Note: the PDK is modified. The flow below ran on IHP SG13G2 with a modified .lib file, in which the cells' delays, pin capacitances and power were randomly rescaled. The results are therefore not those of the original IHP SG13G2. The other PDK files (.lef, .gds, wire RC) are unchanged.

## config.mk

```make
export PLATFORM = ihp-sg13g2
export DESIGN_NAME = switch_mcu_operand_fetch_flat
export DESIGN_NICKNAME = d
export VERILOG_FILES = /design/src/rtl/switch_mcu_operand_fetch_pkg.sv /design/src/rtl/switch_mcu_operand_fetch_if.sv /design/src/rtl/switch_mcu_operand_fetch_opnd_slot.sv /design/src/rtl/switch_mcu_operand_fetch.sv /design/src/flat_wrapper.sv
export SDC_FILE = /design/constraint.sdc
export NUM_CORES = 1
export LEC_CHECK = 0
export BUFFER_PORTS_ARGS = -buffer_cell sg13g2_buf_4
export CAP_MARGIN = 15
export CORE_MARGIN = 18
export CORE_UTILIZATION = 56
export CTS_CLUSTER_DIAMETER = 100
export DETAILED_ROUTE_END_ITERATION = 10
export GPL_ROUTABILITY_DRIVEN = 1
export GPL_TIMING_DRIVEN = 1
export LIB_FILES = /design/modified/sg13g2_stdcell_typ_1p20V_25C.lib
export PLACE_DENSITY = 0.87
export SLEW_MARGIN = 15
export SYNTH_ARGS = -nofsm -noshare
export SYNTH_HDL_FRONTEND = slang
export SYNTH_SLANG_ARGS = --single-unit
```

## constraint.sdc

```tcl
create_clock -name in_clk -period 2.3 [get_ports in_clk]
set_clock_uncertainty 0.1 [all_clocks]
set_input_delay 0.23 -clock in_clk [delete_from_list [all_inputs] [get_ports in_clk]]
set_output_delay 0.23 -clock in_clk [all_outputs]
set_load 0.1 [all_outputs]
```

## src/rtl/switch_mcu_operand_fetch_pkg.sv

```systemverilog
// Shared types and sizes for the MCU operand-fetch slice.
package switch_mcu_pkg;

    localparam int unsigned NUM_REGS   = 32;
    localparam int unsigned XLEN       = 32;
    localparam int unsigned REG_ADDR_W = $clog2(NUM_REGS);

    typedef enum logic [1:0] {
        EMPTY = 2'd0,
        S1    = 2'd1,
        HOLD  = 2'd2
    } fetch_state_e;

    // True when an enabled write-back targets the given enabled source register.
    function automatic logic reg_hit(
        input logic                  wen,
        input logic [REG_ADDR_W-1:0] waddr,
        input logic [REG_ADDR_W-1:0] raddr,
        input logic                  en
    );
        reg_hit = wen && en && (waddr == raddr);
    endfunction

endpackage

```

## src/rtl/switch_mcu_operand_fetch_if.sv

```systemverilog
// Decoder request, register-file read/write-back and operand handshake bundle.
interface switch_mcu_operand_fetch_if
    import switch_mcu_pkg::*;
#(
    parameter int unsigned PAYLOAD_W = 32
);
    logic                  in_dec_valid;
    logic                  out_dec_ready;
    logic [REG_ADDR_W-1:0] in_rs1;
    logic [REG_ADDR_W-1:0] in_rs2;
    logic                  in_rs1_en;
    logic                  in_rs2_en;
    logic [PAYLOAD_W-1:0]  in_dec_payload;
    logic [REG_ADDR_W-1:0] out_raddr_1;
    logic [REG_ADDR_W-1:0] out_raddr_2;
    logic                  out_ren_1;
    logic                  out_ren_2;
    logic [XLEN-1:0]       in_rdata_1;
    logic [XLEN-1:0]       in_rdata_2;
    logic                  in_wb_wen;
    logic [REG_ADDR_W-1:0] in_wb_waddr;
    logic [XLEN-1:0]       in_wb_wdata;
    logic                  out_op_valid;
    logic                  in_op_ready;
    logic [XLEN-1:0]       out_op1;
    logic [XLEN-1:0]       out_op2;
    logic [PAYLOAD_W-1:0]  out_op_payload;

    modport slave (
        input  in_dec_valid, in_rs1, in_rs2, in_rs1_en, in_rs2_en, in_dec_payload,
        input  in_rdata_1, in_rdata_2, in_wb_wen, in_wb_waddr, in_wb_wdata, in_op_ready,
        output out_dec_ready, out_raddr_1, out_raddr_2, out_ren_1, out_ren_2,
        output out_op_valid, out_op1, out_op2, out_op_payload
    );

    modport master (
        output in_dec_valid, in_rs1, in_rs2, in_rs1_en, in_rs2_en, in_dec_payload,
        output in_rdata_1, in_rdata_2, in_wb_wen, in_wb_waddr, in_wb_wdata, in_op_ready,
        input  out_dec_ready, out_raddr_1, out_raddr_2, out_ren_1, out_ren_2,
        input  out_op_valid, out_op1, out_op2, out_op_payload
    );

endinterface

```

## src/rtl/switch_mcu_operand_fetch_opnd_slot.sv

```systemverilog
// One operand lane: issue-edge forward register, stall hold register, bypass/snoop.
// SWITCH_MCU_X0_ZERO_EN makes x0 read as zero and excludes it from bypass/snoop.
module switch_mcu_opnd_slot
    import switch_mcu_pkg::*;
(
    input  logic                  clk_i,
    input  logic                  rst_ni,
    input  logic                  issue_i,
    input  logic [REG_ADDR_W-1:0] rs_i,
    input  logic                  rs_en_i,
    input  logic                  in_s1_i,
    input  logic                  in_hold_i,
    input  logic                  op_ready_i,
    input  logic                  wb_wen_i,
    input  logic [REG_ADDR_W-1:0] wb_waddr_i,
    input  logic [XLEN-1:0]       wb_wdata_i,
    input  logic [XLEN-1:0]       rdata_i,
    output logic                  ren_o,
    output logic [XLEN-1:0]       op_o
);

    logic                  src_en;
    logic                  wb_live;
    logic                  en_q;
    logic [REG_ADDR_W-1:0] rs_q;
    logic                  fwd_flag_q;
    logic [XLEN-1:0]       fwd_q;
    logic [XLEN-1:0]       hold_q;
    logic [XLEN-1:0]       hold_d;
    logic [XLEN-1:0]       s1_val;
    logic [XLEN-1:0]       cur_val;

`ifdef SWITCH_MCU_X0_ZERO_EN
    assign src_en  = rs_en_i && (rs_i != '0);
    assign wb_live = wb_wen_i && (wb_waddr_i != '0);
`else
    assign src_en  = rs_en_i;
    assign wb_live = wb_wen_i;
`endif

    assign ren_o = issue_i && src_en;

    // The read port returns pre-write data, so a same-edge write wins via fwd_q.
    assign s1_val  = !en_q      ? '0    :
                     fwd_flag_q ? fwd_q : rdata_i;
    assign cur_val = in_s1_i ? s1_val : hold_q;
    assign hold_d  = reg_hit(wb_live, wb_waddr_i, rs_q, en_q) ? wb_wdata_i : cur_val;
    assign op_o    = in_s1_i   ? s1_val :
                     in_hold_i ? hold_q : '0;

    always_ff @(posedge clk_i) begin
        if (!rst_ni) begin
            en_q       <= 1'b0;
            rs_q       <= '0;
            fwd_flag_q <= 1'b0;
            fwd_q      <= '0;
            hold_q     <= '0;
        end else begin
            if (issue_i) begin
                en_q       <= src_en;
                rs_q       <= rs_i;
                fwd_flag_q <= reg_hit(wb_live, wb_waddr_i, rs_i, src_en);
                fwd_q      <= wb_wdata_i;
            end
            // Stalled: capture out of S1 or keep snooping while in HOLD.
            if ((in_s1_i || in_hold_i) && !op_ready_i) begin
                hold_q <= hold_d;
            end
        end
    end

endmodule

```

## src/rtl/switch_mcu_operand_fetch.sv

```systemverilog
// Operand-fetch stage: issues register-file reads and delivers corrected operands.
// SWITCH_MCU_X0_ZERO_EN (handled in the operand slots) hardwires x0 to zero.
module switch_mcu_operand_fetch
    import switch_mcu_pkg::*;
#(
    parameter int unsigned PAYLOAD_W = 32
)
(
    input  logic                       in_clk,
    input  logic                       in_rst,
    switch_mcu_operand_fetch_if.slave  bus
);

    fetch_state_e         state_q;
    logic                 valid_q;
    logic [PAYLOAD_W-1:0] payload_q;
    logic                 dec_ready;
    logic                 accept;
    logic [XLEN-1:0]      op1;
    logic [XLEN-1:0]      op2;
    logic                 ren1;
    logic                 ren2;

    assign dec_ready = in_rst && (!valid_q || bus.in_op_ready);
    assign accept    = bus.in_dec_valid && dec_ready;

    assign bus.out_dec_ready  = dec_ready;
    assign bus.out_raddr_1    = in_rst ? bus.in_rs1 : '0;
    assign bus.out_raddr_2    = in_rst ? bus.in_rs2 : '0;
    assign bus.out_ren_1      = ren1;
    assign bus.out_ren_2      = ren2;
    assign bus.out_op_valid   = valid_q;
    assign bus.out_op1        = op1;
    assign bus.out_op2        = op2;
    assign bus.out_op_payload = valid_q ? payload_q : '0;

    always_ff @(posedge in_clk) begin
        if (!in_rst) begin
            state_q   <= EMPTY;
            valid_q   <= 1'b0;
            payload_q <= '0;
        end else begin
            if (accept) begin
                payload_q <= bus.in_dec_payload;
            end
            unique case (state_q)
                EMPTY: begin
                    if (accept) begin
                        state_q <= S1;
                        valid_q <= 1'b1;
                    end
                end
                S1, HOLD: begin
                    if (bus.in_op_ready) begin
                        state_q <= accept ? S1 : EMPTY;
                        valid_q <= accept;
                    end else begin
                        state_q <= HOLD;
                    end
                end
                default: begin
                    state_q <= EMPTY;
                    valid_q <= 1'b0;
                end
            endcase
        end
    end

    switch_mcu_opnd_slot u_slot_1 (
        .clk_i      (in_clk),
        .rst_ni     (in_rst),
        .issue_i    (accept),
        .rs_i       (bus.in_rs1),
        .rs_en_i    (bus.in_rs1_en),
        .in_s1_i    (state_q == S1),
        .in_hold_i  (state_q == HOLD),
        .op_ready_i (bus.in_op_ready),
        .wb_wen_i   (bus.in_wb_wen),
        .wb_waddr_i (bus.in_wb_waddr),
        .wb_wdata_i (bus.in_wb_wdata),
        .rdata_i    (bus.in_rdata_1),
        .ren_o      (ren1),
        .op_o       (op1)
    );

    switch_mcu_opnd_slot u_slot_2 (
        .clk_i      (in_clk),
        .rst_ni     (in_rst),
        .issue_i    (accept),
        .rs_i       (bus.in_rs2),
        .rs_en_i    (bus.in_rs2_en),
        .in_s1_i    (state_q == S1),
        .in_hold_i  (state_q == HOLD),
        .op_ready_i (bus.in_op_ready),
        .wb_wen_i   (bus.in_wb_wen),
        .wb_waddr_i (bus.in_wb_waddr),
        .wb_wdata_i (bus.in_wb_wdata),
        .rdata_i    (bus.in_rdata_2),
        .ren_o      (ren2),
        .op_o       (op2)
    );

endmodule

```

## src/flat_wrapper.sv

```systemverilog
// flat-port wrapper written by rule: the top's interface ports become plain ports
module switch_mcu_operand_fetch_flat import switch_mcu_pkg::*;
#(
    parameter int unsigned PAYLOAD_W = 32
)
  (in_clk, in_rst, bus_in_dec_valid, bus_in_rs1, bus_in_rs2, bus_in_rs1_en, bus_in_rs2_en, bus_in_dec_payload, bus_in_rdata_1, bus_in_rdata_2, bus_in_wb_wen, bus_in_wb_waddr, bus_in_wb_wdata, bus_in_op_ready, bus_out_dec_ready, bus_out_raddr_1, bus_out_raddr_2, bus_out_ren_1, bus_out_ren_2, bus_out_op_valid, bus_out_op1, bus_out_op2, bus_out_op_payload);
  switch_mcu_operand_fetch_if #(.PAYLOAD_W(PAYLOAD_W)) bus_i ();
  input  logic in_clk;
  input  logic in_rst;
  input wire logic [$bits(bus_i.in_dec_valid)-1:0] bus_in_dec_valid;
  input wire logic [$bits(bus_i.in_rs1)-1:0] bus_in_rs1;
  input wire logic [$bits(bus_i.in_rs2)-1:0] bus_in_rs2;
  input wire logic [$bits(bus_i.in_rs1_en)-1:0] bus_in_rs1_en;
  input wire logic [$bits(bus_i.in_rs2_en)-1:0] bus_in_rs2_en;
  input wire logic [$bits(bus_i.in_dec_payload)-1:0] bus_in_dec_payload;
  input wire logic [$bits(bus_i.in_rdata_1)-1:0] bus_in_rdata_1;
  input wire logic [$bits(bus_i.in_rdata_2)-1:0] bus_in_rdata_2;
  input wire logic [$bits(bus_i.in_wb_wen)-1:0] bus_in_wb_wen;
  input wire logic [$bits(bus_i.in_wb_waddr)-1:0] bus_in_wb_waddr;
  input wire logic [$bits(bus_i.in_wb_wdata)-1:0] bus_in_wb_wdata;
  input wire logic [$bits(bus_i.in_op_ready)-1:0] bus_in_op_ready;
  output wire logic [$bits(bus_i.out_dec_ready)-1:0] bus_out_dec_ready;
  output wire logic [$bits(bus_i.out_raddr_1)-1:0] bus_out_raddr_1;
  output wire logic [$bits(bus_i.out_raddr_2)-1:0] bus_out_raddr_2;
  output wire logic [$bits(bus_i.out_ren_1)-1:0] bus_out_ren_1;
  output wire logic [$bits(bus_i.out_ren_2)-1:0] bus_out_ren_2;
  output wire logic [$bits(bus_i.out_op_valid)-1:0] bus_out_op_valid;
  output wire logic [$bits(bus_i.out_op1)-1:0] bus_out_op1;
  output wire logic [$bits(bus_i.out_op2)-1:0] bus_out_op2;
  output wire logic [$bits(bus_i.out_op_payload)-1:0] bus_out_op_payload;
  assign bus_i.in_dec_valid = bus_in_dec_valid;
  assign bus_i.in_rs1 = bus_in_rs1;
  assign bus_i.in_rs2 = bus_in_rs2;
  assign bus_i.in_rs1_en = bus_in_rs1_en;
  assign bus_i.in_rs2_en = bus_in_rs2_en;
  assign bus_i.in_dec_payload = bus_in_dec_payload;
  assign bus_i.in_rdata_1 = bus_in_rdata_1;
  assign bus_i.in_rdata_2 = bus_in_rdata_2;
  assign bus_i.in_wb_wen = bus_in_wb_wen;
  assign bus_i.in_wb_waddr = bus_in_wb_waddr;
  assign bus_i.in_wb_wdata = bus_in_wb_wdata;
  assign bus_i.in_op_ready = bus_in_op_ready;
  assign bus_out_dec_ready = bus_i.out_dec_ready;
  assign bus_out_raddr_1 = bus_i.out_raddr_1;
  assign bus_out_raddr_2 = bus_i.out_raddr_2;
  assign bus_out_ren_1 = bus_i.out_ren_1;
  assign bus_out_ren_2 = bus_i.out_ren_2;
  assign bus_out_op_valid = bus_i.out_op_valid;
  assign bus_out_op1 = bus_i.out_op1;
  assign bus_out_op2 = bus_i.out_op2;
  assign bus_out_op_payload = bus_i.out_op_payload;
  switch_mcu_operand_fetch #(.PAYLOAD_W(PAYLOAD_W)) u_core (.in_clk(in_clk), .in_rst(in_rst), .bus(bus_i));
endmodule
```

## ihp-sg13g2_excerpts/config.mk

```make
# Some lines of ihp-sg13g2/config.mk
# A value set with ?= is a default, which the design's own settings replace.
export DONT_USE_CELLS += \
sg13g2_lgcp_1 \
sg13g2_sighold \
sg13g2_slgcp_1 \
sg13g2_dfrbp_2
export MIN_ROUTING_LAYER    ?= Metal2
export MAX_ROUTING_LAYER    ?= Metal5
```

## ihp-sg13g2_excerpts/tech.lef

```lef
# Some lines of ihp-sg13g2/lef/sg13g2_tech.lef
LAYER Metal2
  TYPE ROUTING ;
  DIRECTION VERTICAL ;
  PITCH 0.48 ;
  WIDTH 0.20 ;
END Metal2
LAYER Metal3
  TYPE ROUTING ;
  DIRECTION HORIZONTAL ;
  PITCH 0.42 ;
  WIDTH 0.20 ;
END Metal3
LAYER Metal4
  TYPE ROUTING ;
  DIRECTION VERTICAL ;
  PITCH 0.48 ;
  WIDTH 0.20 ;
END Metal4
LAYER Metal5
  TYPE ROUTING ;
  DIRECTION HORIZONTAL ;
  PITCH 0.42 ;
  WIDTH 0.20 ;
END Metal5
# Some lines of ihp-sg13g2/lef/sg13g2_stdcell.lef
SITE CoreSite
  CLASS CORE ;
  SIZE 0.48 BY 3.78 ;
END CoreSite
```

## ihp-sg13g2_excerpts/setRC.tcl

```tcl
# Some lines of ihp-sg13g2/setRC.tcl
# kohm/um and pF/um, for estimates until the routed wires are extracted.
set_layer_rc -layer Metal2 -resistance 2.53519E-03 -capacitance 1.69121E-04
set_layer_rc -layer Metal3 -resistance 1.54329E-03 -capacitance 1.82832E-04
set_layer_rc -layer Metal4 -resistance 6.31424E-04 -capacitance 1.66454E-04
set_layer_rc -layer Metal5 -resistance 6.84051E-04 -capacitance 8.57431E-05
set_wire_rc -signal -resistance 2.07259E-03 -capacitance 1.73072E-04
set_wire_rc -clock -resistance 2.48603E-03 -capacitance 1.44812E-04
```

## ihp-sg13g2_excerpts/modified/cells.lib

```liberty
/* modified .lib (not the original values) */
/* An excerpt, not the whole library; the values are the modified ones that the flow read. It holds,
   for a selection of cell families, the type with the most total area after synthesis of the first
   run. It also covers part of the worst setup path after synthesis of the first run. Delay tables
   are given for some arcs of that path, cut to the rows and columns near its slews and loads. The
   other tables are samples, cut to their first index points. Everything else is left out. */
/* /design/modified/sg13g2_stdcell_typ_1p20V_25C.lib (modified) */
library (sg13g2_stdcell_typ_1p20V_25C) {
  delay_model : table_lookup;
  capacitive_load_unit (1,pf);
  leakage_power_unit : "1pW";
  time_unit : "1ns";
  voltage_unit : "1V";
  nom_voltage : 1.2;
  power_lut_template (POWER_7x7ds1) {
    variable_1 : input_transition_time;
    variable_2 : total_output_net_capacitance;
  }
  lu_table_template (TIMING_DELAY_7x7ds1) {
    variable_1 : input_net_transition;
    variable_2 : total_output_net_capacitance;
  }
  power_lut_template (passive_POWER_7x1ds1) {
    variable_1 : input_transition_time;
  }
  cell (sg13g2_a221oi_1) {
    area : 14.5152;
    cell_leakage_power : 214.684;
    pin (Y) {
      direction : "output";
      function : "!((A1*A2)+(B1*B2)+C1)";
      timing () {
        related_pin : "A1";
        timing_sense : negative_unate;
        timing_type : combinational;
        cell_rise (TIMING_DELAY_7x7ds1) {
          index_1 ("0.0186, 0.0966, 0.174");
          index_2 ("0.001, 0.0234");
          values ( \
            "0.116401, 0.335012", \
            "0.147299, 0.368202", \
            "0.168744, 0.393221" \
          );
        }
      }
      internal_power () {
        related_pin : "C1";
        rise_power (POWER_7x7ds1) {
          index_1 ("0.0186, 0.0966, 0.174");
          index_2 ("0.001, 0.0234, 0.039");
          values ( \
            "0.00493229, 0.00534583, 0.00534721", \
            "0.00474266, 0.00502954, 0.00507532", \
            "0.0049208, 0.0050361, 0.00499656" \
          );
        }
      }
    }
    pin (A1) {
      direction : "input";
      capacitance : 0.00367852;
      rise_capacitance : 0.00364715;
      fall_capacitance : 0.00370989;
    }
    pin (A2) {
      direction : "input";
      capacitance : 0.00372306;
      rise_capacitance : 0.00378294;
      fall_capacitance : 0.0036632;
    }
    pin (B1) {
      direction : "input";
      capacitance : 0.00362642;
      rise_capacitance : 0.0036161;
      fall_capacitance : 0.00363673;
    }
    pin (B2) {
      direction : "input";
      capacitance : 0.00374553;
      rise_capacitance : 0.00382571;
      fall_capacitance : 0.00366537;
    }
    pin (C1) {
      direction : "input";
      capacitance : 0.00354132;
      rise_capacitance : 0.00363738;
      fall_capacitance : 0.00344525;
    }
  }
  cell (sg13g2_and2_1) {
    area : 9.072;
    cell_leakage_power : 199.535;
    pin (X) {
      direction : "output";
      function : "(A*B)";
      timing () {
        related_pin : "A";
        timing_sense : positive_unate;
        timing_type : combinational;
        cell_rise (TIMING_DELAY_7x7ds1) {
          index_1 ("0.0186, 0.0966");
          index_2 ("0.001, 0.0234, 0.039");
          values ( \
            "0.0623196, 0.126977, 0.168058", \
            "0.092578, 0.15815, 0.19916" \
          );
        }
      }
    }
    pin (A) {
      direction : "input";
      capacitance : 0.00282224;
      rise_capacitance : 0.00282425;
      fall_capacitance : 0.00282022;
    }
    pin (B) {
      direction : "input";
      capacitance : 0.00281509;
      rise_capacitance : 0.00287434;
      fall_capacitance : 0.00275584;
    }
  }
  cell (sg13g2_buf_1) {
    area : 7.2576;
    cell_leakage_power : 159.96;
    pin (X) {
      direction : "output";
      function : "A";
    }
    pin (A) {
      direction : "input";
      capacitance : 0.00215022;
      rise_capacitance : 0.00217809;
      fall_capacitance : 0.00212235;
    }
  }
  cell (sg13g2_buf_2) {
    area : 9.072;
    pin (X) {
      direction : "output";
      function : "A";
      timing () {
        related_pin : "A";
        timing_sense : positive_unate;
        timing_type : combinational;
        cell_fall (TIMING_DELAY_7x7ds1) {
          index_1 ("0.0186, 0.0966, 0.174, 0.3294, 0.6408, 1.263");
          index_2 ("0.001, 0.0468, 0.078");
          values ( \
            "0.0897401, 0.180175, 0.231828", \
            "0.143073, 0.235419, 0.287197", \
            "0.178138, 0.273283, 0.325286", \
            "0.227606, 0.329746, 0.381663", \
            "0.294542, 0.409474, 0.462827", \
            "0.375379, 0.51207, 0.567558" \
          );
        }
      }
    }
    pin (A) {
      direction : "input";
      capacitance : 0.0024883;
      rise_capacitance : 0.00252985;
      fall_capacitance : 0.00244674;
    }
  }
  cell (sg13g2_dfrbpq_1) {
    area : 48.9888;
    cell_leakage_power : 449.254;
    pin (Q) {
      direction : "output";
      function : "IQ";
      timing () {
        related_pin : "CLK";
        timing_sense : non_unate;
        timing_type : rising_edge;
        cell_fall (TIMING_DELAY_7x7ds1) {
          index_1 ("0.0186, 0.0966");
          index_2 ("0.0648, 0.108");
          values ( \
            "0.394125, 0.519353", \
            "0.443698, 0.568729" \
          );
        }
      }
    }
    pin (CLK) {
      direction : "input";
      capacitance : 0.00384986;
      rise_capacitance : 0.0041274;
      fall_capacitance : 0.00352605;
      internal_power () {
        rise_power (passive_POWER_7x1ds1) {
          index_1 ("0.0186, 0.0966, 0.174");
          values ( \
            "0.0124829, 0.0120464, 0.0120762" \
          );
        }
      }
    }
    pin (D) {
      direction : "input";
      capacitance : 0.00197327;
      rise_capacitance : 0.00195925;
      fall_capacitance : 0.00198731;
    }
    pin (RESET_B) {
      direction : "input";
      capacitance : 0.00707046;
      rise_capacitance : 0.00708426;
      fall_capacitance : 0.00705895;
    }
    ff (IQ,IQN) {
      clear : "RESET_B'";
      clocked_on : "CLK";
      next_state : "D";
    }
  }
  cell (sg13g2_inv_1) {
    area : 5.4432;
    cell_leakage_power : 59.853;
    pin (Y) {
      direction : "output";
      function : "!(A)";
      timing () {
        related_pin : "A";
        timing_sense : negative_unate;
        timing_type : combinational;
        cell_rise (TIMING_DELAY_7x7ds1) {
          index_1 ("0.0186, 0.0966");
          index_2 ("0.001, 0.0234");
          values ( \
            "0.0259115, 0.10697", \
            "0.0501901, 0.160498" \
          );
        }
      }
    }
    pin (A) {
      direction : "input";
      capacitance : 0.00364166;
      rise_capacitance : 0.00370738;
      fall_capacitance : 0.00357595;
    }
  }
  cell (sg13g2_mux2_1) {
    area : 18.144;
    cell_leakage_power : 396.606;
    pin (X) {
      direction : "output";
      function : "(!S*A0)+(S*A1)";
      timing () {
        related_pin : "A0";
        timing_sense : positive_unate;
        timing_type : combinational;
        cell_rise (TIMING_DELAY_7x7ds1) {
          index_1 ("0.0186, 0.0966");
          index_2 ("0.001, 0.0234");
          values ( \
            "0.0917597, 0.173782", \
            "0.133007, 0.215416" \
          );
        }
      }
    }
    pin (A0) {
      direction : "input";
      capacitance : 0.00264152;
      rise_capacitance : 0.00268186;
      fall_capacitance : 0.00260118;
    }
    pin (A1) {
      direction : "input";
      capacitance : 0.00274038;
      rise_capacitance : 0.00278056;
      fall_capacitance : 0.0027002;
    }
    pin (S) {
      direction : "input";
      capacitance : 0.00479779;
      rise_capacitance : 0.00484176;
      fall_capacitance : 0.00475383;
    }
  }
  cell (sg13g2_nand2b_1) {
    area : 9.072;
    pin (Y) {
      direction : "output";
      function : "!(!A_N*B)";
      timing () {
        related_pin : "B";
        timing_sense : negative_unate;
        timing_type : combinational;
        cell_rise (TIMING_DELAY_7x7ds1) {
          index_1 ("0.0186, 0.0966, 0.174");
          index_2 ("0.001, 0.0234");
          values ( \
            "0.0316496, 0.10949", \
            "0.0633304, 0.161932", \
            "0.0800696, 0.20386" \
          );
        }
      }
    }
    pin (A_N) {
      direction : "input";
      capacitance : 0.0027803;
      rise_capacitance : 0.0028174;
      fall_capacitance : 0.0027432;
    }
    pin (B) {
      direction : "input";
      capacitance : 0.00375146;
      rise_capacitance : 0.0038982;
      fall_capacitance : 0.00360473;
    }
  }
  cell (sg13g2_nand3_1) {
    area : 9.072;
    cell_leakage_power : 99.3907;
    pin (Y) {
      direction : "output";
      function : "!(A*B*C)";
      timing () {
        related_pin : "C";
        timing_sense : negative_unate;
        timing_type : combinational;
        cell_fall (TIMING_DELAY_7x7ds1) {
          index_1 ("0.0186, 0.0966, 0.174");
          index_2 ("0.001, 0.0234, 0.039");
          values ( \
            "0.0691528, 0.232941, 0.345386", \
            "0.1003, 0.270753, 0.383801", \
            "0.120866, 0.302721, 0.417259" \
          );
        }
      }
    }
    pin (A) {
      direction : "input";
      capacitance : 0.00357091;
      rise_capacitance : 0.00361552;
      fall_capacitance : 0.00352631;
    }
    pin (B) {
      direction : "input";
      capacitance : 0.00373177;
      rise_capacitance : 0.00386249;
      fall_capacitance : 0.00360105;
    }
    pin (C) {
      direction : "input";
      capacitance : 0.00369417;
      rise_capacitance : 0.00384431;
      fall_capacitance : 0.00354403;
    }
  }
  cell (sg13g2_nor2_1) {
    area : 7.2576;
    pin (Y) {
      direction : "output";
      function : "!(A+B)";
      timing () {
        related_pin : "B";
        timing_sense : negative_unate;
        timing_type : combinational;
        cell_rise (TIMING_DELAY_7x7ds1) {
          index_1 ("0.0186, 0.0966, 0.174");
          index_2 ("0.0648, 0.108");
          values ( \
            "0.475234, 0.765692", \
            "0.517325, 0.808272", \
            "0.557663, 0.848535" \
          );
        }
      }
    }
    pin (A) {
      direction : "input";
      capacitance : 0.00343597;
      rise_capacitance : 0.00340376;
      fall_capacitance : 0.00346817;
    }
    pin (B) {
      direction : "input";
      capacitance : 0.00329854;
      rise_capacitance : 0.00338183;
      fall_capacitance : 0.00321523;
    }
  }
  cell (sg13g2_nor4_2) {
    area : 21.7728;
    cell_leakage_power : 243.433;
    pin (Y) {
      direction : "output";
      function : "!(A+B+C+D)";
    }
    pin (A) {
      direction : "input";
      capacitance : 0.00650753;
      rise_capacitance : 0.00643236;
      fall_capacitance : 0.0065827;
    }
    pin (B) {
      direction : "input";
      capacitance : 0.00646039;
      rise_capacitance : 0.00644079;
      fall_capacitance : 0.00647998;
    }
    pin (C) {
      direction : "input";
      capacitance : 0.00640943;
      rise_capacitance : 0.00644117;
      fall_capacitance : 0.00637769;
    }
    pin (D) {
      direction : "input";
      capacitance : 0.00625339;
      rise_capacitance : 0.00646211;
      fall_capacitance : 0.00604466;
    }
  }
  cell (sg13g2_o21ai_1) {
    area : 9.072;
    cell_leakage_power : 125.374;
    pin (Y) {
      direction : "output";
      function : "!((A1+A2)*B1)";
      timing () {
        related_pin : "A1";
        timing_sense : negative_unate;
        timing_type : combinational;
        cell_rise (TIMING_DELAY_7x7ds1) {
          index_1 ("0.0186, 0.0966");
          index_2 ("0.001, 0.0234, 0.039");
          values ( \
            "0.0695152, 0.232572, 0.344223", \
            "0.0991622, 0.266273, 0.378219" \
          );
        }
      }
      internal_power () {
        related_pin : "B1";
        rise_power (POWER_7x7ds1) {
          index_1 ("0.0186, 0.0966, 0.174");
          index_2 ("0.001, 0.0234");
          values ( \
            "0.00189875, 0.00247455", \
            "0.0017268, 0.00220992", \
            "0.00189305, 0.00204774" \
          );
        }
      }
    }
    pin (A1) {
      direction : "input";
      capacitance : 0.00428187;
      rise_capacitance : 0.00439951;
      fall_capacitance : 0.00416423;
    }
    pin (A2) {
      direction : "input";
      capacitance : 0.00424256;
      rise_capacitance : 0.00447998;
      fall_capacitance : 0.00400515;
    }
    pin (B1) {
      direction : "input";
      capacitance : 0.00407623;
      rise_capacitance : 0.00419052;
      fall_capacitance : 0.00396194;
    }
  }
  cell (sg13g2_or4_1) {
    area : 14.5152;
    cell_leakage_power : 212.226;
    pin (X) {
      direction : "output";
      function : "(A+B+C+D)";
      timing () {
        related_pin : "A";
        timing_sense : positive_unate;
        timing_type : combinational;
        cell_rise (TIMING_DELAY_7x7ds1) {
          index_1 ("0.0186, 0.0966, 0.174");
          index_2 ("0.001, 0.0234, 0.039");
          values ( \
            "0.0830865, 0.168745, 0.223092", \
            "0.136075, 0.221545, 0.275911", \
            "0.172691, 0.25968, 0.313848" \
          );
        }
      }
    }
    pin (A) {
      direction : "input";
      capacitance : 0.00300191;
      rise_capacitance : 0.00301718;
      fall_capacitance : 0.00298663;
    }
    pin (B) {
      direction : "input";
      capacitance : 0.00289669;
      rise_capacitance : 0.00293741;
      fall_capacitance : 0.00285599;
    }
    pin (C) {
      direction : "input";
      capacitance : 0.00285869;
      rise_capacitance : 0.00291783;
      fall_capacitance : 0.00279957;
    }
    pin (D) {
      direction : "input";
      capacitance : 0.00276346;
      rise_capacitance : 0.00288442;
      fall_capacitance : 0.00264249;
    }
  }
  cell (sg13g2_tiehi) {
    area : 7.2576;
    cell_leakage_power : 54.0015;
    pin (L_HI) {
      direction : "output";
      function : "1";
    }
  }
  cell (sg13g2_xor2_1) {
    area : 14.5152;
    cell_leakage_power : 292.011;
    pin (X) {
      direction : "output";
      function : "(A^B)";
      timing () {
        related_pin : "A";
        timing_sense : non_unate;
        timing_type : combinational;
        cell_rise (TIMING_DELAY_7x7ds1) {
          index_1 ("0.0186, 0.0966");
          index_2 ("0.001, 0.0234, 0.039");
          values ( \
            "0.0481555, 0.156347, 0.230447", \
            "0.0716185, 0.183489, 0.25783" \
          );
        }
      }
    }
    pin (A) {
      direction : "input";
      capacitance : 0.00563036;
      rise_capacitance : 0.00569738;
      fall_capacitance : 0.00556334;
    }
    pin (B) {
      direction : "input";
      capacitance : 0.0050329;
      rise_capacitance : 0.00511243;
      fall_capacitance : 0.00495336;
    }
  }
}
```

The following results are with the modified .lib, not the original.
# Yosys cells after proc, flatten, opt, wreduce, memory -nomap -nowiden
# Cells that the tools add are included.
# op_classes
n_bitwise	0
n_lt_le_gt_ge	0
reduce_logical	24
n_mul	0
n_shift	0
div_mod_pow	0
mux	22
eq_ne	8
addsub	0
# op_table
cell	count
32-bit two-way mux	13
5-bit equality test	4
1-bit logical AND	13
5-bit two-way mux	2
2-bit AND reduction	3
2-bit two-way mux	2
2-bit one-hot mux with 2 select lines	1
2-bit nonzero test	2
1-bit two-way mux	3
2-bit by 1-bit equality test with 1-bit output (second input constant)	1
2-bit equality test (second input constant)	1
1-bit zero test	2
2-bit zero test	1
1-bit logical OR	2
2-bit by 1-bit inequality test with 1-bit output (second input constant)	1
2-bit inequality test (second input constant)	1
1-bit one-hot mux with 2 select lines	1
2-bit OR reduction	1
# word_totals
out_inout_bits	110
ram_bits	0
romBits	0
wordCells	66
latch_bits	0
memories	0
in_bits	150
ff_bits	145

# Logic depth before layout (Yosys ltp)
# Gate-level depths: netlist of the first run.
# logic_depth
ltp_word	7
ltp_mapped	8
ltp_nobuf	4

# Modules after synthesis
# A second synthesis of the first run with hierarchy kept.
# hier_totals
hier_cells	1307
area_unflattened_um2	20442.8
# by_module_without_submodules
module	seq_area_each_um2	area_each_um2	n_inst	cells_each
switch_mcu_opnd_slot	3478.2	8473.2	2	545
switch_mcu_operand_fetch	1714.6	3496.3	1	217

# Least setup slack after synthesis of the first run
# OpenSTA, ideal clock, no wires.
# synth_path
kind	register to output
startpoint	register u_core.valid_q, in the netlist u_core.bus.out_op_valid
endpoint	output bus_out_ren_1
t_arrival_ps	2253
required_time_ps	1970
path_slack_ps	-283
path_stages_with_launch	8
path_buffers	4
cell_sequence	dfrbpq_1 buf_2 nand2b_1 nand3_1 buf_2 buf_2 buf_2 nor2_1
# synth_between
elab_chain_cells	5
# synth_rtl
item	line_no	text
from (decl)	switch_mcu_operand_fetch.sv:15	logic valid_q;
from (signal assigned)	switch_mcu_operand_fetch.sv:56	valid_q <= accept;
1-bit zero test	switch_mcu_operand_fetch.sv:24	assign dec_ready = in_rst && (!valid_q || bus.in_op_ready);
1-bit logical OR	switch_mcu_operand_fetch.sv:24	
1-bit logical AND	switch_mcu_operand_fetch.sv:24	
1-bit logical AND	switch_mcu_operand_fetch.sv:25	assign accept = bus.in_dec_valid && dec_ready;
1-bit logical AND	switch_mcu_operand_fetch_opnd_slot.sv:41	assign ren_o = issue_i && src_en;
to (decl)	flat_wrapper.sv:25	output wire logic [$bits(bus_i.out_ren_1)-1:0] bus_out_ren_1;
# No other way between the ends.

# Final worst setup path of the first run
# layout_path
startpoint	register u_core.u_slot_2.fwd_flag_q
endpoint	output bus_out_op2[1]
# layout_between
elab_chain_cells	3
# layout_rtl
item	line_no	text
from (decl)	switch_mcu_operand_fetch_opnd_slot.sv:26	logic fwd_flag_q;
from (signal assigned)	switch_mcu_operand_fetch_opnd_slot.sv:62	fwd_flag_q <= reg_hit(wb_live, wb_waddr_i, rs_i, src_en);
32-bit two-way mux	switch_mcu_operand_fetch_opnd_slot.sv:45	fwd_flag_q ? fwd_q : rdata_i;
32-bit two-way mux	switch_mcu_operand_fetch_opnd_slot.sv:44	assign s1_val = !en_q ? '0 :
32-bit two-way mux	switch_mcu_operand_fetch_opnd_slot.sv:48	assign op_o = in_s1_i ? s1_val :
to (decl)	flat_wrapper.sv:29	output wire logic [$bits(bus_i.out_op2)-1:0] bus_out_op2;
# No other way between the ends.

# Cells and area after synthesis of the first run, for the excerpt's cell types
# synth_cells_by_type
lib_cell	count	total_area_um2
dfrbpq_1	145	7103.4
a221oi_1	109	1582.2
o21ai_1	160	1451.5
mux2_1	66	1197.5
nand3_1	122	1106.8
nor4_2	36	783.8
inv_1	142	772.9
buf_1	84	609.6
buf_2	47	426.4
or4_1	22	319.3
and2_1	35	317.5
xor2_1	18	261.3
nor2_1	15	108.9
nand2b_1	3	27.2
tiehi	1	7.3
types not in the excerpt (17)	154	1689.2
all cells	1159	17764.8

# Worst setup path after synthesis of the first run, arc by arc
# OpenSTA, ideal clock, no wires.
# synth_path_start
kind	register to output
launch_clock_arrival_ns	0.0000
# synth_arcs
lib_cell	arc	edges	input_slew_ns	output_load_pF	arc_delay_ns	out_arrival_ns
dfrbpq_1	CLK->Q	rise->fall	0.0000	0.1024	0.4915	0.4915
buf_2	A->X	fall->fall	0.4122	0.0196	0.2884	0.7798
nand2b_1	B->Y	fall->rise	0.0826	0.0095	0.0938	0.8736
nand3_1	C->Y	rise->fall	0.0772	0.0024	0.1034	0.9770
buf_2	A->X	fall->fall	0.0698	0.0101	0.1429	1.1199
buf_2	A->X	fall->fall	0.0447	0.0300	0.1652	1.2851
buf_2	A->X	fall->fall	0.0854	0.0380	0.2097	1.4948
nor2_1	B->Y	fall->rise	0.1030	0.1000	0.7577	2.2526
# synth_capture
t_arrival_ns	2.2526
required_time_ns	1.9700
path_slack_ns	-0.2826

The following results are with the modified .lib, not the original.
==> flow_summary_export.csv, run 1 <==
group,metric,value,unit
outcome,outcome,"finished, violations left",
outcome,violated_checks,"max-fanout violations, negative setup slack",
synth,synth_cell_type_count,32,
sta,timing.final.max_slew_violations,0,
clocking,h-tree-depth,5,
place,final_weighted_congestion_in_routability_driven_placement,0.583,
synth,largest_family_of_logic_cells_by_synthesized_area,"simple AND/OR/NAND/NOR gates",
sta,post-route-worst-setup-slack,-0.0978,ns
clocking,cts_inserted_buffers,49,
run,max-cap-violations,0,
setup_path,endpoint_required_time_on_the_critical_path,1.97,ns
floorplanning,initial_utilization,0.575,
setup_path,crit_fanout,8,
floorplanning,io_pins,260,
cells_and_area,mostFrequentLayoutCells,"202 x buf_4, 182 x buf_1, 160 x o21ai_1",
synth,synth_compound_gate_area_share,0.173,
synth,ys_seq_area_frac,0.400,
synth,dominantRegCellSynth,"dfrbpq_1",
synth,synth-seq-cells,145,
floorplanning,chipHeight,214,µm
drt,vias,13200,
drt,metal3WireLength,26400,µm
drt,via_per_inst,7.15,
cells_and_area,finish.net_count,1983,
place,io_buffers,259,
floorplanning,die-area,45800,µm²
grt,maximum_number_of_pins_on_one_net_before_global_route_repair,17,
cells_and_area,fin_util,0.913,
cells_and_area,final_layout_size_suffix_gt1_frac,0.249,
drt,detailroute.wirelength.metal4,11100,µm
synth,yosys.area.top_type,"dfrbpq_1",
synth,yosys-top-cells-area,"dfrbpq_1 40%, a221oi_1 8.9%, o21ai_1 8.2%",
cells_and_area,commonest_non_fill_non_tap_cell_in_the_layout,"buf_4",
drt,wl,70100,µm
synth,post_synth_and_or_nand_nor_area_fraction,0.226,
floorplanning,core.rowCount,46,
sta,pins_over_their_fanout_limit,1,
synth,synth_area_per_cell,15.3,µm²
power,power_density,303,nW/µm²
drt,wl_metal2,32300,µm
drt,drt_iter0_markers,2001,
grt,antenna_violations_before_repair,0,
synth,syn_area,17800,µm²
setup_path,worst-r2r-cell-count,6,
sta,maxClockFrequency,0.417,GHz
sta,post-route-min-period,2.40,ns
power,power.leakage,666,nW
place,hpwl,41100,µm
place,preCtsSetupSlack,0.0614,ns
synth,synth_warnings,1,
hold_path,worst_hold_startpoint,"in_rst",
floorplanning,core_footprint,30900,µm²
setup_path,start_kind,"flip-flop",
setup_path,r2r_start,"u_core.u_slot_1.en_q",
drt,highest-signal-layer,"Metal5",
hold_path,worst_hold_check_path_type,"in2reg",
setup_path,timing.setup.critical_path_class,"reg2out",
hold_path,min_delay_worst_endpoint,"u_core.u_slot_2.en_q",
drt,post_drt_wl_per_cell,38.0,µm
grt,first_global_vias,11800,
sta,rsz0062_at_grt,"yes",
clocking,clk_path_buf_depth,3,
setup_path,critical_path.reg2reg.endpoint,"u_core.u_slot_1.hold_q[16]",
grt,wire_length_of_the_first_global_routing_pass,91600,µm
sta,transition_time_at_the_pin_with_the_least_slew_margin,0.729,ns
clocking,clock_pin_slew_on_the_worst_setup_and_hold_paths,0.05,ns
cells_and_area,syn2layout_area_growth,58.8,%
power,total_power,0.00855,W
drt,drt-pass1-iter-count,5,
sta,final-setup-viol-count,12,
cells_and_area,insertedDiodeCount,0,
synth,xor_and_xnor_area_share_after_synthesis,0.0172,
cells_and_area,layout.cells.non_filler,1846,
setup_path,cp_data_arrival_time,2.07,ns
place,cell_total_after_placement,1630,
hold_path,worstHoldPathCells,3,
setup_path,r2r_setup_slack,-0.05,ns
floorplanning,die_w,214,µm
drt,postRouteAntennaNets,0,
floorplanning,number_of_tap_cells_added_at_floorplan,0,
synth,muxShareOfSynthArea,0.0674,
sta,tns,-0.266,ns
clocking,clock_latency,0.59,ns
power,peakVddDrop,5.92,mV
grt,grt_remaining_overflow,0,
sta,max_slew_margin,0.709,
grt,grt_util_all_layers,0.178,
drt,drc,0,
clocking,clock_tree_from_tritoncts,"done",
cells_and_area,layout.filler_cells,712,
sta,final.period_utilization,1.04,
synth,synth_largest_type_area_fraction,0.400,
sta,final_hold_viol_count,0,
clocking,clockRootBuffer,"buf_8",
synth,netlist_instances,1159,
clocking,cts_num_sinks,145,
setup_path,endpoint_kind,"output pin",
[stage by stage]
stage / cell area [µm²] / hold WS (ns)
2_1_floorplan: 18800 / 0.255
3_3_place_gp: 23100 / 0.267
3_5_place_dp: 23100 / 0.272
4_1_cts: 27100 / 0.00354
5_1_grt: 28200 / 0.0405
6_report: 28200 / 0.0696
[registers in the layout, indices dropped and copies added, names as in the netlist]
| register | cells |
|---|---|
| u_core.payload_q | 32 |
| u_core.u_slot_1.fwd_q | 32 |
| u_core.u_slot_1.hold_q | 32 |
| u_core.u_slot_2.hold_q | 32 |
| u_core.u_slot_1.rs_q | 5 |
| u_core.u_slot_2.rs_q | 5 |
| u_core.state_q | 2 |
| u_core.bus.out_op_valid | 1 |
| u_core.u_slot_1.en_q | 1 |
| u_core.u_slot_1.fwd_flag_q | 1 |
| u_core.u_slot_2.en_q | 1 |
| u_core.u_slot_2.fwd_flag_q | 1 |
[synth_stat cells (2+ instances only)]
| cell type | n |
|---|---|
| a21oi_1 | 2 |
| a221oi_1 | 109 |
| and2_1 | 35 |
| buf_1 | 84 |
| buf_2 | 47 |
| buf_4 | 5 |
| buf_8 | 6 |
| dfrbpq_1 | 145 |
| inv_1 | 142 |
| mux2_1 | 66 |
| nand2_1 | 42 |
| nand2b_1 | 3 |
| nand3_1 | 122 |
| nand3b_1 | 19 |
| nand4_1 | 2 |
| nor2_1 | 15 |
| nor2b_1 | 2 |
| nor4_1 | 62 |
| nor4_2 | 36 |
| o21ai_1 | 160 |
| or2_1 | 4 |
| or4_1 | 22 |
| xnor2_1 | 3 |
| xor2_1 | 18 |
[critical path, cell delays in order, from the launching register on]
cell and delay, ns:
dfrbpq_2 0.43, buf_1 0.21, mux2_1 0.18, nand3_1 0.19, o21ai_1 0.20, buf_8 0.27
[what timing repair did]
item / in CTS / in global routing
endpoints found under the setup margin: 74 / 81
hold buffers: 98 / 1
cloned: 0 / 0
pin swaps: 5 / 29
hold endpoints to repair: 138 / 1
gates resized for setup: 108 / 98
setup buffers: 13 / 44
[cell families after synthesis]
family | count (synthesis)
other | 1
flip-flops | 145
AND/OR/NAND/NOR | 368
XOR/XNOR | 21
AO/OA/AOI/OAI | 273
multiplexers | 66
buffers and inverters | 285
[where the power goes]
part           internal [W]  switching, W  total (W)
Combinational      0.000545      0.000808    0.00135
Sequential          0.00406     0.0000823    0.00414
Clock               0.00192       0.00114    0.00306
[area by class of cell]
| class | instances | area, µm² | share of cell area |
|---|---|---|---|
| clock buffer | 49 | 1500 | 0.0533 |
| clock inverter | 15 | 81.6 | 0.00289 |
| inverter | 142 | 773 | 0.0274 |
| multi-input combinational | 728 | 8670 | 0.307 |
| sequential | 145 | 7120 | 0.252 |
| tie | 145 | 1050 | 0.0373 |
| timing repair buffer | 622 | 9010 | 0.319 |
[metal layers]
layer / up-vias / track usage
Metal1: 5544 / -
Metal2: 6173 / 0.468
Metal3: 1446 / 0.242
Metal4: 45 / 0.0286
Metal5: - / 0
[worst max-delay path by stage]
stage / end / slack [ns] / depth (start not counted) / startpoint
3_5_place_dp: u_core.u_slot_2.hold_q[1] / 0.06 / 5 / u_core.state_q[1]
5_1_grt: bus_out_op2[1] / -0.15 / 6 / u_core.state_q[0]
4_1_cts: bus_out_op1[11] / 0.0004 / 6 / u_core.u_slot_1.fwd_flag_q
2_1_floorplan: bus_out_ren_1 / -0.28 / 7 / u_core.bus.out_op_valid
6_report: bus_out_op2[1] / -0.1 / 5 / u_core.u_slot_2.fwd_flag_q
3_3_place_gp: u_core.u_slot_1.hold_q[8] / 0.15 / 5 / u_core.state_q[1]
No activity file was read; power rests on OpenSTA's default activity.
==> inputs of run 2 (changes only) <==
- GPL_TIMING_DRIVEN: 1 -> 0
The following results are with the modified .lib, not the original.
==> flow_summary_export.csv, run 2 (synthesis results as in run 1) <==
group,metric,value,unit
power,net-switching-power,0.00231,W
setup_path,endpoint_required_time_on_the_critical_path,1.97,ns
cells_and_area,finish.net_count,2032,
setup_path,timing.critical_path.cells,"nor2b_2, buf_8, buf_16, buf_8, buf_16, nand3_1, o21ai_1, buf_8",
floorplanning,io_pins,260,
place,io_buffers,256,
drt,postRouteAntennaNets,0,
floorplanning,number_of_tap_cells_added_at_floorplan,0,
drt,highest-signal-layer,"Metal5",
power,share_comb_of_total_power,0.180,
setup_path,cp_top_family,"buffers and inverters",
grt,antenna_violations_before_repair,0,
drt,drc,0,
sta,transition_time_at_the_pin_with_the_least_slew_margin,0.524,ns
drt,drt_iter0_markers,3241,
setup_path,timing.setup.critical_path_class,"reg2out",
power,power_frac_seq,0.466,
grt,first_global_vias,13800,
setup_path,critPathBufInv,5,
clocking,h-tree-depth,5,
sta,post-route-worst-setup-slack,-0.315,ns
grt,maximum_number_of_pins_on_one_net_before_global_route_repair,17,
sta,timing.final.max_slew_violations,0,
grt,wire_length_of_the_first_global_routing_pass,118000,µm
clocking,clk_path_buf_depth,3,
sta,max_slew_margin,0.791,
cells_and_area,mostFrequentLayoutCells,"212 x buf_4, 160 x o21ai_1, 157 x inv_1",
clocking,clock_pin_slew_on_the_worst_setup_and_hold_paths,0.05,ns
setup_path,critical_path_cell_count,8,
floorplanning,chipHeight,214,µm
setup_path,critical-path-max-stage-delay,0.30,ns
drt,detailroute.wirelength.metal4,24700,µm
place,final_weighted_congestion_in_routability_driven_placement,0.586,
setup_path,endpoint_kind,"output pin",
cells_and_area,commonest_non_fill_non_tap_cell_in_the_layout,"buf_4",
power,peakVddDrop,5.29,mV
drt,wl,94700,µm
power,power_frac_clock,0.354,
sta,final_hold_viol_count,0,
power,switching_part_of_the_total,0.260,
setup_path,critical_path.slowest_cell,"dfrbpq_2",
hold_path,worstHoldPathCells,4,
hold_path,worst_hold_check_path_type,"in2reg",
setup_path,critical-path-top-cell-by-count,"buf_8",
clocking,cts_num_sinks,145,
clocking,clock_latency,0.60,ns
power,total_power,0.00891,W
sta,pins_over_their_fanout_limit,1,
drt,post_drt_wl_per_cell,50.0,µm
floorplanning,core.rowCount,46,
cells_and_area,layout.cells.non_filler,1895,
floorplanning,die_w,214,µm
sta,maxClockFrequency,0.382,GHz
cells_and_area,syn2layout_area_growth,66.1,%
setup_path,start_kind,"flip-flop",
run,max-cap-violations,0,
floorplanning,die-area,45800,µm²
sta,final-setup-viol-count,144,
power,power_density,302,nW/µm²
sta,holdWs,0.0434,ns
setup_path,crit_fanout,8,
floorplanning,core_footprint,30900,µm²
floorplanning,initial_utilization,0.575,
clocking,clockRootBuffer,"buf_8",
cells_and_area,fin_util,0.956,
outcome,outcome,"finished, violations left",
drt,drt-pass1-iter-count,8,
clocking,clock_tree_from_tritoncts,"done",
sta,final.period_utilization,1.14,
drt,metal3WireLength,32700,µm
sta,post-route-min-period,2.62,ns
place,cell_total_after_placement,1689,
grt,grt_remaining_overflow,0,
setup_path,worst-r2r-cell-count,8,
sta,rsz0062_at_grt,"yes",
setup_path,cp_data_arrival_time,2.29,ns
drt,via_per_inst,8.29,
grt,grt_util_all_layers,0.236,
place,hpwl,47000,µm
drt,vias,15700,
place,preCtsSetupSlack,-0.800,ns
clocking,cts_inserted_buffers,49,
power,power.leakage,674,nW
outcome,violated_checks,"max-fanout violations, negative setup slack",
drt,wl_metal2,34500,µm
power,internal_power,0.00660,W
cells_and_area,final_layout_size_suffix_gt1_frac,0.286,
cells_and_area,insertedDiodeCount,0,
[run 2: cell types whose count changed in the layout (fill, tap and decap cells not counted), sizes merged]
cell,before,now
dlygate4sd3,99,102
buf,572,618
[run 2: power by group through the flow]
stage	clock network (W)	logic (W)	registers, W
after floorplan	0	0.000673	0.00415
after global placement	0	0.00102	0.00416
after detailed placement	0	0.00110	0.00417
after CTS	0.00297	0.00135	0.00413
after global routing	0.00321	0.00162	0.00415
final	0.00316	0.00160	0.00415
[run 2: path summary, 6_finish.rpt]
path / to / slack, ns / from
setup / recovery: bus_out_op2[20] / -0.32 / u_core.state_q[0]
hold / removal: u_core.u_slot_1.hold_q[31] / 0.04 / bus_in_rdata_1[31]
setup reg to reg: u_core.u_slot_1.hold_q[15] / -0.25 / u_core.u_slot_1.rs_q[2]
hold reg to reg: u_core.payload_q[18] / 0.31 / u_core.payload_q[18]
[run 2: cell type report]
class,count,area (µm²)
buffer,131,1750
clock buffer,49,1500
clock inverter,15,81.6
fill,440,1370
inverter,142,773
multi-input combinational,728,8730
sequential,145,7120
tie,145,1050
timing repair buffer,540,8500
[run 2: worst register-to-register path: stages (launching register included)]
cell,delay (ns)
dfrbpq_1,0.29
xor2_1,0.30
buf_2,0.29
buf_2,0.30
buf_1,0.25
buf_2,0.26
or4_1,0.19
o21ai_1,0.12
a221oi_1,0.20
[run 2: per-stage QoR]
stage / setup TNS [ns] / instance area, µm²
after floorplan: -0.565 / 18800
after global placement: 0 / 22500
after detailed placement: -70.74 / 23500
after CTS: -4.97 / 29100
after global routing: -20.14 / 29500
final: -14.91 / 29500
[run 2: per-layer routing]
layer	track usage	vias up
Metal4	0.0943	397
Metal5	0.00307	-
Metal3	0.315	2603
Metal2	0.571	7072
Metal1	-	5638
[run 2: timing repair]
action                                 CTS  global route
hold buffers                           102             0
gates resized for setup                285            97
endpoints found under the hold margin  137             0
setup buffers                           38            24
setup endpoints to repair              197           198
pin swaps                               35            34
